`config.mk`:
```
export PLATFORM = asap7
export DESIGN_NAME = modn_updown_counter
export DESIGN_NICKNAME = d
export VERILOG_FILES = /design/src/rtl/modn_pkg.sv /design/src/rtl/modn_updown_counter.sv
export SDC_FILE = /design/constraint.sdc
export NUM_CORES = 1
export LEC_CHECK = 0
export BUFFER_PORTS_ARGS = -buffer_cell BUFx4_ASAP7_75t_R
export CORE_MARGIN = 3
export CORE_UTILIZATION = 56
export CORNER = BC
export DETAILED_ROUTE_END_ITERATION = 8
export PLACE_DENSITY_LB_ADDON = 0.25
export SYNTH_ARGS = -nofsm -noshare
export SYNTH_HDL_FRONTEND = slang
export SYNTH_SLANG_ARGS = --single-unit
```
`constraint.sdc`:
```
# times in ps, capacitances in fF
create_clock -name clk -period 630 [get_ports clk]
set_input_delay 63 -clock clk [delete_from_list [all_inputs] [get_ports clk]]
set_output_delay 63 -clock clk [all_outputs]
set_load 2 [all_outputs]
```
`src/rtl/modn_pkg.sv`:
```
// modn_pkg: direction codes and the shared modulo next-value helper for mod-N counters
package modn_pkg;

    localparam logic DIR_UP   = 1'b1;
    localparam logic DIR_DOWN = 1'b0;

    // Returns {wrap, next}; a step of MODULUS or more is reduced once by MODULUS.
    function automatic logic [32:0] modn_next(
        input logic [31:0] count,
        input logic [31:0] step,
        input logic        dir,
        input logic [31:0] modulus
    );
        logic [31:0] st;
        st = (step >= modulus) ? step - modulus : step;
        if (dir == DIR_UP)
            return (count + st >= modulus) ? {1'b1, count + st - modulus} : {1'b0, count + st};
        return (count >= st) ? {1'b0, count - st} : {1'b1, count + modulus - st};
    endfunction

endpackage

```
`src/rtl/modn_updown_counter.sv`:
```
// modn_updown_counter: modulo-N up/down counter with step, clear, checked load and cascade outputs
module modn_updown_counter
    import modn_pkg::*;
#(
    parameter int MODULUS = 12,
    parameter int WIDTH   = $clog2(MODULUS),
    parameter int RST_VAL = 0
) (
    input  logic             clk,
    input  logic             rst_n,
    input  logic             clr,
    input  logic             load,
    input  logic [WIDTH-1:0] data_in,
    input  logic             en,
    input  logic             mode,
    input  logic [WIDTH-1:0] step,
    output logic [WIDTH-1:0] count,
    output logic             tc_out,
    output logic             wrap,
    output logic             load_err
);

    logic [32:0]      nx;
    logic [WIDTH-1:0] count_d;
    logic             wrap_d;
    logic             err_d;
    logic             bad_load;
    logic             advance;
    logic             unused_nx;

    assign nx        = modn_next(32'(count), 32'(step), mode, 32'(MODULUS));
    assign unused_nx = ^nx[31:WIDTH];
    assign bad_load  = 32'(data_in) >= 32'(MODULUS);
    assign advance   = en && (step != '0);

    // clr outranks load, which outranks counting; out-of-range loads saturate
    always_comb begin
        count_d = clr ? '0 : load ? (bad_load ? WIDTH'(MODULUS - 1) : data_in) : advance ? nx[WIDTH-1:0] : count;
        wrap_d  = !clr && !load && advance && nx[32];
        err_d   = !clr && load && bad_load;
    end

    assign tc_out = en && !clr && !load && (mode ? (count == WIDTH'(MODULUS - 1)) : (count == '0));

    always_ff @(posedge clk or negedge rst_n) begin
        if (!rst_n) begin
            count    <= WIDTH'(RST_VAL);
            wrap     <= 1'b0;
            load_err <= 1'b0;
        end else begin
            count    <= count_d;
            wrap     <= wrap_d;
            load_err <= err_d;
        end
    end

endmodule
```
Word level (Yosys, flattened, before mapping)

Index checks and enable logic that the tools add are counted.

Register bits: 6
Input port bits: 14
Output and inout port bits: 7
Word-level logic and storage cells: 39

Add/subtract/negate cells: 6
Magnitude comparators: 4
Equal/unequal tests: 1
Multiplexer cells: 11
Reductions and logical operators: 14

Operator list:

| kind                  | number |
|---|---|
| $mux 33               | 4 |
| $add 4x32->32         | 1 |
| $ge 32x4->1 const B   | 1 |
| $ge 4x32->1           | 1 |
| $mux 32               | 1 |
| $sub 32x4->32 const B | 1 |
| $sub 4x32->32         | 1 |
| $sub 5x32->32         | 1 |
| $mux 4                | 4 |
| $logic_and 1x1->1     | 9 |
| $ge 4x4->1 const B    | 2 |
| $add 4x4->5 const B   | 1 |
| $sub 4x4->5 const B   | 1 |
| $eq 4x4->1 const B    | 1 |
| $logic_not 4->1       | 1 |
| $reduce_bool 4->1     | 1 |
| $reduce_bool 3->1     | 1 |
| $logic_not 1->1       | 2 |
| $mux 1                | 2 |

Depth between registers and ports, before layout

Gate-level depths: netlist of run 1.

Word-level depth: 10
Depth in mapped cells: 11
Mapped depth without buffers: 11

Worst setup path after synthesis of run 1

No wires, ideal clock.

Path type: reg-to-reg
Start point: register count[0]
End point: register wrap
Setup time: 14.7 ps
Arrival time: 274.9 ps
Setup slack: 340.4 ps
Stages on the path, launching flop included: 10
Path buffers: 0
Period minus slack after synthesis: 289.6 ps
Cell sequence: DFFASRHQNx1 -> INVx1 -> AND2x2 -> FAx1 -> FAx1 -> FAx1 -> OA211x2 -> AO21x1 -> OR4x1 -> INVx1

Word-level cells in the longest chain between the ends: 6

RTL lines:

| what                   | RTL line                  | source |
|---|---|---|
| from (decl)            | modn_updown_counter.sv:17 | `output logic [WIDTH-1:0] count,` |
| from (signal assigned) | modn_updown_counter.sv:47 | `count <= WIDTH'(RST_VAL);` |
| from (signal assigned) | modn_updown_counter.sv:51 | `count <= count_d;` |
| $add 4x32->32          | modn_pkg.sv:17            | `return (count + st >= modulus) ? {1'b1, count + st - modulus} : {1'b0, count + st};` |
| $ge 32x4->1            | modn_pkg.sv:17            |  |
| $mux 33                | modn_pkg.sv:17            |  |
| $mux 33                | modn_pkg.sv:16            | `if (dir == DIR_UP)` |
| $mux 33 (*)            | modn_pkg.sv:18            | `return (count >= st) ? {1'b0, count - st} : {1'b1, count + modulus - st};` |
| $logic_and 1x1->1 (*)  | modn_updown_counter.sv:39 | `wrap_d = !clr && !load && advance && nx[32];` |
| net wrap_d             | modn_updown_counter.sv:25 | `logic wrap_d;` |
| to (signal assigned)   | modn_updown_counter.sv:52 | `wrap <= wrap_d;` |
| to (decl)              | modn_updown_counter.sv:19 | `output logic wrap,` |

The timed path passes the listed nets; every way through them passes the cells marked *. The select of a mux whose other input is x is not followed.
A chain may end at the register's enable or synchronous reset.

Worst setup path after layout of run 1

Same ends and word-level chain as after synthesis.

==> results of run 1 <==
-- synthesized netlist by cell type, drive strengths merged --
cell	n
OR3	6
OA211	8
FA	6
AO32	1
AO21	6
OR4	4
INV	21
AND4	3
XNOR2	2
OAI21	1
AND2	7
NOR2	1
AND3	5
DFFASRHQN	6
TIEHI	1
NAND2	4
OA21	5
BUF	1
-- how the worst max path moves through the flow --
stage,start,to,depth (start not counted)
final,count[0]$_DFFE_PN0P_,wrap$_DFF_PN0_,9
after global placement,step[0],wrap$_DFF_PN0_,9
after CTS,count[0]$_DFFE_PN0P_,wrap$_DFF_PN0_,9
after floorplan,count[0]$_DFFE_PN0P_,wrap$_DFF_PN0_,9
after global routing,count[0]$_DFFE_PN0P_,wrap$_DFF_PN0_,9
after detailed placement,step[0],wrap$_DFF_PN0_,9
-- through the flow --
stage | hold slack (ps) | instance area (µm²) | cells | util (%)
floorplan | 46.1 | 10.2 | 93 | -
global placement | 64.4 | 13.0 | 140 | 82.5
detailed placement | 64.8 | 13.0 | 140 | 82.5
CTS | 33.0 | 13.2 | 143 | 83.9
global route | 32.0 | 13.2 | 143 | 83.9
finish | 32.7 | 13.2 | 143 | 83.9
-- power by group --
group          internal [µW]  switching, µW  total [µW]
Sequential              11.1           1.87        13.0
Combinational           18.6           16.0        34.5
Clock                   6.32           5.50        11.8
-- state kept, by name (all words and copies together), names as in the netlist --
register / count
count: 4
load_err: 1
wrap: 1
-- area by class of cell --
type                    count  area (µm²)
tie cells                   6       0.262
fillers                    76        2.54
clock buffers               3       0.219
multi-input cells          59        6.62
inverters                  21       0.948
repair buffers             20        2.04
flip-flops and latches      6        2.27
well taps                  28       0.816
-- placed cells by master (no fill, tap or decap), drive strengths merged, types with 2 or more instances in the layout --
cell       instances
FA                 6
AND2               7
OA211              8
AND3               5
AND4               3
TIEHI              6
DFFASRHQN          6
BUF               23
AO21               6
OR3                6
XNOR2              2
OA21               5
NAND2              4
INV               21
OR4                4
-- cells by family after synthesis --
kind of cell               after synthesis  synth area share (%)
AOI/OAI and AO/OA                       21                  21.9
xor gates and xnor gates                 2                  3.20
adders and majority gates                6                  12.2
buffers and inverters                   22                  10.9
DFF                                      6                  22.7
other                                    1                 0.436
and+or+nand+nor                         30                  28.6
-- layer usage --
metal,part of all wire [%],GRT usage [%],vias up
M1,-,-,333
M2,29,6.20,473
M3,45,5.82,84
M4,17,1.42,14
M5,8.5,2.83,0
M6,0,0,0
M7,0,0,-
-- worst max-delay path, stage by stage (launching register included) --
cell and delay, ps:
DFFASRHQNx1 52, INVx1 21, AND2x2 20, FAx1 17, FAx1 29, FAx1 69, OA211x2 37, AO21x1 16
OR4x1 26, INVx1 7
==> results.sh, run 1 <==
export IMPL_synthesis_area_um2=10.0
export IMPL_slew_headroom_pct=73.5
export IMPL_cts_resized=0
export IMPL_arrival_ps=323
export IMPL_antenna_cells=0
export IMPL_outcome="complete, no violations"
export IMPL_worstReg2RegStart="count[0]$_DFFE_PN0P_"
export IMPL_clk_pin_slew_ps=10
export IMPL_critPathCaptureType="register"
export IMPL_p_leak_uw=0.00788
export IMPL_dpl_worst_slack_ps=318
export IMPL_yosysSeqAreaShare_pct=22.7
export IMPL_grt_ovfl_total=0
export IMPL_cts_sinks=6
export IMPL_cts_tree="built"
export IMPL_grt_pass1_vias=858
export IMPL_pin_count=21
export IMPL_via_count=904
export IMPL_drive_gt1_share_pct=44.3
export IMPL_r2r_cells=9
export IMPL_io_buffers=20
export IMPL_die_area_um2=105
export IMPL_drtAntennaViolNets=0
export IMPL_rows=14
export IMPL_fin_nets=137
export IMPL_timing_final_ws_setup_ps=322
export IMPL_postCtsSetupBuffers=0
export IMPL_die_h_um=10.2
export IMPL_m4_length_um=45
export IMPL_postCtsHoldBufs=0
export IMPL_cts_root_buf="BUFx2"
export IMPL_ir_worst_vdd_uv=1190
export IMPL_start_kind="register"
export IMPL_synth_area_top_cells="DFFASRHQNx1 (23%), FAx1 (12%), OA211x2 (9.3%)"
export IMPL_start_util_pct=63.8
export IMPL_htreeDepth=1
export IMPL_viasPerCell=6.32
export IMPL_yosys_warnings=1
export IMPL_synth_cell_types=23
export IMPL_hold_viol=0
export IMPL_synth_area_per_cell_um2=0.114
export IMPL_max_cap_viol_count=0
export IMPL_finalSetupViolations=0
export IMPL_finalCritPeriodShare_pct=48.9
export IMPL_reg2reg_setup_slack_ps=322
export IMPL_cp_max_fo=4
export IMPL_p_per_area_mw_per_mm2=4500
export IMPL_cp_required_ps=645
export IMPL_core_region_area_um2=15.7
export IMPL_reg2reg_to="wrap$_DFF_PN0_"
export IMPL_finalSetupTns_ps=0
export IMPL_total_power_uw=59.4
export IMPL_grt_setup_unrepaired="false"
export IMPL_fin_skew_ps=1.40
export IMPL_netlist_instances=88
export IMPL_drv_slew=0
export IMPL_hp_class="in -> async"
export IMPL_synth_seq_cells=6
export IMPL_path_class="reg -> reg"
export IMPL_globalplace_congestion=0.494
export IMPL_min_period_ps=308
export IMPL_firstDrtPassIters=4
export IMPL_yosys_area_top_type_share_pct=22.7
export IMPL_routed_wl_m3_um=122
export IMPL_max_freq_mhz=3240
export IMPL_grt_pass1_wl_um=409
export IMPL_syn_to_final_growth_pct=31.4
export IMPL_wire_per_inst_um=1.89
export IMPL_hpwl_um=238
export IMPL_clkLatencyLatePin_ps=27
export IMPL_wirelength_um=270
export IMPL_clock_path_buffers=2
export IMPL_drc=0
export IMPL_wl_m2_um=78
export IMPL_cts_buffers=3
export IMPL_tightest_slew_ps=84.9
export IMPL_grt_usage_pct=3.29
export IMPL_drtIter0Drc=8
export IMPL_grt_max_degree=11
export IMPL_die_x_um=10.2
export IMPL_synth_area_leader_cell="DFFASRHQNx1"
Power figures use the tool's default switching activity.
==> run 2, diff against run 1 <==
--- a/config.mk
+++ b/config.mk
@@ -7,7 +7,7 @@
 export LEC_CHECK = 0
 export BUFFER_PORTS_ARGS = -buffer_cell BUFx4_ASAP7_75t_R
 export CORE_MARGIN = 3
-export CORE_UTILIZATION = 56
+export CORE_UTILIZATION = 47
 export CORNER = BC
 export DETAILED_ROUTE_END_ITERATION = 8
 export PLACE_DENSITY_LB_ADDON = 0.25
==> constraint.sdc (replaced) <==
# times in ps, capacitances in fF
create_clock -name clk -period 250 [get_ports clk]
set_input_delay 25 -clock clk [delete_from_list [all_inputs] [get_ports clk]]
set_output_delay 25 -clock clk [all_outputs]
set_load 2 [all_outputs]
==> run 2 against run 1 <==
Compared with the run above:
- the run now ends with setup timing unresolved
- register-to-register slack got worse by 340 ps
- clock skew decreased by 0.54 ps
- non-clock buffer count increased by 15
- first-iteration DRC count increased to 3.6 times the previous value
- count of clock-buffer cells in the layout unchanged
- critical path depth increased by 2
- maximum frequency increased by 15%
- sequential power increased by 140%
- wire length increased by 3.3%
- sequential share of layout area decreased by 1.8 points
- power increased to 2.7 times the previous value
- flip-flop and latch count unchanged
- critical path type unchanged
==> results.sh, run 2 (same netlist as run 1, synthesis figures left out) <==
export IMPL_outcome="finished, violations left"
export IMPL_violations="setup timing"
export IMPL_clock_path_buffers=2
export IMPL_fin_cells=162
export IMPL_finalCritPeriodShare_pct=107
export IMPL_top_register="count"
export IMPL_final_common_cell="BUFx4"
export IMPL_core_region_area_um2=19.8
export IMPL_drc=0
export IMPL_drtAntennaViolNets=0
export IMPL_drive_gt1_share_pct=53.1
export IMPL_min_period_ps=267
export IMPL_cp_required_ps=271
export IMPL_reg2reg_to="count[2]$_DFFE_PN0P_"
export IMPL_timing_final_ws_setup_ps=-17.5
export IMPL_antenna_cells=0
export IMPL_grt_ovfl_total=0
export IMPL_grt_pass1_wl_um=435
export IMPL_drv_slew=0
export IMPL_most_common_layout_cells="BUFx4 (20), INVx1 (17), BUFx3 (14)"
export IMPL_finalSetupTns_ps=-43.0
export IMPL_grt_max_degree=11
export IMPL_viasPerCell=5.91
export IMPL_fin_nets=152
export IMPL_grt_usage_pct=3.09
export IMPL_drtIter0Drc=29
export IMPL_die_x_um=10.6
export IMPL_fillerInstances=113
export IMPL_cts_sinks=6
export IMPL_grt_setup_unrepaired="true"
export IMPL_start_util_pct=50.6
export IMPL_hpwl_um=239
export IMPL_max_cap_viol_count=0
export IMPL_wl_m2_um=94
export IMPL_clk_pin_slew_ps=9
export IMPL_finish_utilization_pct=74.3
export IMPL_via_count=957
export IMPL_p_leak_uw=0.00918
export IMPL_firstDrtPassIters=3
export IMPL_ir_worst_vdd_uv=2850
export IMPL_fin_skew_ps=0.858
export IMPL_hold_viol=0
export IMPL_slew_headroom_pct=75.6
export IMPL_numPlacedInstances=152
export IMPL_grt_pass1_vias=915
export IMPL_m4_length_um=26
export IMPL_rows=16
export IMPL_pin_count=21
export IMPL_total_power_uw=163
export IMPL_die_area_um2=113
export IMPL_tightest_slew_ps=78.2
export IMPL_hp_class="in -> async"
export IMPL_p_per_area_mw_per_mm2=11000
export IMPL_cts_root_buf="BUFx2"
export IMPL_worstReg2RegStart="count[0]$_DFFE_PN0P_"
export IMPL_die_h_um=10.6
export IMPL_cts_buffers=3
export IMPL_dpl_worst_slack_ps=-35.1
export IMPL_finalSetupViolations=3
export IMPL_routed_wl_m3_um=130
export IMPL_io_buffers=20
export IMPL_reg2reg_setup_slack_ps=-17
export IMPL_clkLatencyLatePin_ps=26
export IMPL_critPathCaptureType="register"
export IMPL_path_class="reg -> reg"
export IMPL_arrival_ps=289
export IMPL_top_regs="count x4, load_err x1, wrap x1"
export IMPL_cp_max_fo=4
export IMPL_r2r_cells=11
export IMPL_htreeDepth=1
export IMPL_largest_reg_flops=4
export IMPL_globalplace_congestion=0.485
export IMPL_wirelength_um=279
export IMPL_wire_per_inst_um=1.72
export IMPL_cts_tree="built"
export IMPL_start_kind="register"
export IMPL_syn_to_final_growth_pct=46.9
export IMPL_max_freq_mhz=3740
run 2: how the worst max path moves through the flow:
stage,startpoint,to,slack (ps),depth (start not counted)
after floorplan,count[0]$_DFFE_PN0P_,count[2]$_DFFE_PN0P_,-38,10
after global placement,count[0]$_DFFE_PN0P_,count[2]$_DFFE_PN0P_,-28,10
after detailed placement,count[0]$_DFFE_PN0P_,count[2]$_DFFE_PN0P_,-35,10
after CTS,count[0]$_DFFE_PN0P_,count[2]$_DFFE_PN0P_,-17,11
after global routing,count[0]$_DFFE_PN0P_,count[2]$_DFFE_PN0P_,-26,11
final,count[0]$_DFFE_PN0P_,count[2]$_DFFE_PN0P_,-17,11
run 2: power breakdown:
part / switching, µW / internal (µW) / total [µW] / leakage (µW)
Sequential: 2.48 / 28.1 / 30.6 / 0.000645
Combinational: 45.3 / 58.8 / 104 / 0.00840
Clock: 12.1 / 15.9 / 27.9 / 0.000130
Total: 59.9 / 103 / 163 / 0.00918
run 2: per-stage QoR:
stage               hold slack (ps)  cell area, µm²
detailed placement             26.7            13.9
CTS                            7.50            14.6
floorplan                      8.10            10.3
finish                         8.19            14.7
global route                   7.24            14.7
global placement               27.6            13.9
run 2: layout make-up:
class	count	area, µm²	area share (%)
tie	6	0.262	1.78
tap	32	0.933	6.33
sequential	6	2.27	15.4
timing repair buffer	35	3.34	22.7
multi-input combinational	59	6.74	45.7
clock buffer	3	0.219	1.48
inverter	21	0.977	6.63
run 2: timing repair:
| item | CTS | global route |
|---|---|---|
| hold buffers | 1 | 0 |
| resized for setup | 2 | 0 |
| pin swaps | 8 | 3 |
| endpoints found under the hold margin | 6 | 0 |
| setup endpoints to repair | 3 | 3 |
| setup buffers | 4 | 2 |
run 2: critical path: stages, from the launching register on:
cell and delay (ps):
DFFASRHQNx1 45, INVx2 8, AND2x4 14, FAx1 20
FAx1 27, FAx1 44, BUFx3 20, AND3x1 13
AO21x1 15, AND2x2 13, OR3x1 19, AO32x1 22
run 2: layer usage:
| metal | global-route usage, % | part of all wire, % | vias up |
|---|---|---|---|
| M1 | - | - | 363 |
| M3 | 5.61 | 47 | 53 |
| M6 | 0 | 0 | 0 |
| M4 | 1.83 | 9.3 | 14 |
| M7 | 0 | 0 | - |
| M2 | 5.88 | 34 | 527 |
| M5 | 1.88 | 10 | 0 |
==> run 3, diff against run 2 <==
--- a/config.mk
+++ b/config.mk
@@ -6,7 +6,7 @@
 export NUM_CORES = 1
 export LEC_CHECK = 0
 export BUFFER_PORTS_ARGS = -buffer_cell BUFx4_ASAP7_75t_R
-export CORE_MARGIN = 3
+export CORE_MARGIN = 1
 export CORE_UTILIZATION = 47
 export CORNER = BC
 export DETAILED_ROUTE_END_ITERATION = 8
==> run 3 against run 2 <==
Compared with the run above:
- the flow still finishes with violations (setup timing)
- combinational power is essentially flat
- hold slack lost 0.33 ps
- first-iteration DRC count shrank 38%
- final cell count shrank 1.9%
- clock skew shrank 0.14 ps
- non-clock buffer count shrank 3
- wire length shrank 20%
- clock power grew 2%
- core utilization shrank 1.3 points
- via count shrank 5.6%
- critical path type unchanged
- critical endpoint unchanged
- largest power group unchanged
- highest routed layer unchanged
==> results.sh, run 3 (same netlist as run 1, synthesis figures left out) <==
export IMPL_total_power_uw=160
export IMPL_p_leak_uw=0.00893
export IMPL_hp_class="in -> async"
export IMPL_die_x_um=6.62
export IMPL_clkLatencyLatePin_ps=26
export IMPL_violations="setup timing"
export IMPL_cp_max_fo=4
export IMPL_pwr_share_clk_pct=17.8
export IMPL_grt_pass1_wl_um=363
export IMPL_max_freq_mhz=3800
export IMPL_wire_per_inst_um=1.40
export IMPL_drtIter0Drc=18
export IMPL_globalplace_congestion=0.489
export IMPL_viasPerCell=5.68
export IMPL_antenna_cells=0
export IMPL_clk_pin_slew_ps=9
export IMPL_clock_path_buffers=2
export IMPL_drv_slew=0
export IMPL_htreeDepth=1
export IMPL_power_frac_comb_pct=63.3
export IMPL_die_h_um=6.62
export IMPL_syn_to_final_growth_pct=44.3
export IMPL_drive_gt1_share_pct=52.0
export IMPL_final_common_cell="BUFx4"
export IMPL_slew_headroom_pct=74.1
export IMPL_drc=0
export IMPL_hpwl_um=186
export IMPL_critPathCaptureType="register"
export IMPL_outcome="finished, violations left"
export IMPL_internal_power_uw=101
export IMPL_timing_final_ws_setup_ps=-13.0
export IMPL_grt_max_degree=11
export IMPL_start_kind="register"
export IMPL_die_area_um2=43.8
export IMPL_start_util_pct=50.6
export IMPL_firstDrtPassIters=3
export IMPL_top_regs="count x4, load_err x1, wrap x1"
export IMPL_p_per_area_mw_per_mm2=11100
export IMPL_most_common_layout_cells="BUFx4 (20), INVx1 (17), BUFx3 (11)"
export IMPL_pin_count=21
export IMPL_io_buffers=20
export IMPL_finish_utilization_pct=73.0
export IMPL_cp_required_ps=272
export IMPL_grt_setup_unrepaired="true"
export IMPL_grt_ovfl_total=0
export IMPL_grt_usage_pct=6.64
export IMPL_cts_buffers=3
export IMPL_largest_reg_flops=4
export IMPL_core_region_area_um2=19.8
export IMPL_max_cap_viol_count=0
export IMPL_pwr_share_seq_pct=18.9
export IMPL_fin_nets=149
export IMPL_numPlacedInstances=152
export IMPL_tightest_slew_ps=82.8
export IMPL_arrival_ps=285
export IMPL_grt_pass1_vias=920
export IMPL_cts_tree="built"
export IMPL_path_class="reg -> reg"
export IMPL_wirelength_um=223
export IMPL_finalCritPeriodShare_pct=105
export IMPL_drtAntennaViolNets=0
export IMPL_cts_sinks=6
export IMPL_via_count=903
export IMPL_min_period_ps=263
export IMPL_swShare_pct=37.2
export IMPL_top_register="count"
export IMPL_hold_viol=0
export IMPL_rows=16
export IMPL_ir_worst_vdd_uv=2750
export IMPL_fin_skew_ps=0.715
export IMPL_switchingPower_uw=59.8
export IMPL_fin_cells=159
export IMPL_cts_root_buf="BUFx2"
export IMPL_finalSetupViolations=3
-- run 3: worst max-delay path: stages, from the launching register on --
cell,delay (ps)
DFFASRHQNx1,44
INVx2,8
AND2x4,14
FAx1,19
FAx1,26
FAx1,42
BUFx3,20
AND3x1,13
AO21x1,16
AND2x2,14
OR3x1,19
AO32x1,21
-- run 3: per-layer routing --
layer / GRT usage [%] / wire, µm / up-vias / part of all wire (%)
M4: 2.35 / 21 / 15 / 9.4
M2: 12.8 / 74 / 479 / 33
M3: 14.3 / 114 / 52 / 51
M6: 0 / 0 / 0 / 0
M1: - / - / 357 / -
M7: 0 / 0 / - / 0
M5: 2.81 / 13 / 0 / 5.8
-- run 3: area by class of cell --
type / count / area (µm²)
fillers: 116 / 5.35
repair buffers: 32 / 3.08
flip-flops and latches: 6 / 2.27
tie cells: 6 / 0.262
well taps: 32 / 0.933
inverters: 21 / 0.977
multi-input cells: 59 / 6.74
clock buffers: 3 / 0.219
-- run 3: power by group through the flow --
stage               sequential [µW]  clock (µW)  combinational, µW
finish                         30.4        28.5                102
global route                   30.6        29.6                105
CTS                            30.4        28.4               98.6
detailed placement             30.6           0               96.0
global placement               30.6           0               95.0
floorplan                      32.5           0               66.6
-- run 3: repair_timing --
| action | in CTS | in global routing |
|---|---|---|
| pin swaps | 7 | 4 |
| setup endpoints to repair | 3 | 3 |
| setup buffers | 1 | 2 |
| resized for setup | 1 | 1 |
| hold endpoints to repair | 6 | 0 |
| hold buffers | 1 | 0 |
-- run 3: worst paths after layout --
path	to	slack, ps	cells after the start	from
min	wrap$_DFF_PN0_	8	2	rst_n
max in group asynchronous	load_err$_DFF_PN0_	230	2	rst_n
min in group clk	wrap$_DFF_PN0_	19	3	clr
min reg2reg	count[3]$_DFFE_PN0P_	77	3	count[3]$_DFFE_PN0P_
max	count[2]$_DFFE_PN0P_	-13	11	count[0]$_DFFE_PN0P_
max reg2reg	count[2]$_DFFE_PN0P_	-13	11	count[0]$_DFFE_PN0P_
-- run 3: through the flow --
| step | setup WS, ps | TNS (ps) | instance area [µm²] | hold WS (ps) |
|---|---|---|---|---|
| 2_1_floorplan | -38.0 | -101 | 10.3 | 8.10 |
| 3_5_place_dp | -35.0 | -90.4 | 13.9 | 27.4 |
| 4_1_cts | -16.3 | -43.4 | 14.2 | 7.50 |
| 3_3_place_gp | -28.1 | -72.8 | 13.9 | 27.3 |
| 5_1_grt | -23.5 | -60.6 | 14.5 | 7.89 |
| 6_report | -13.0 | -35.8 | 14.5 | 7.86 |
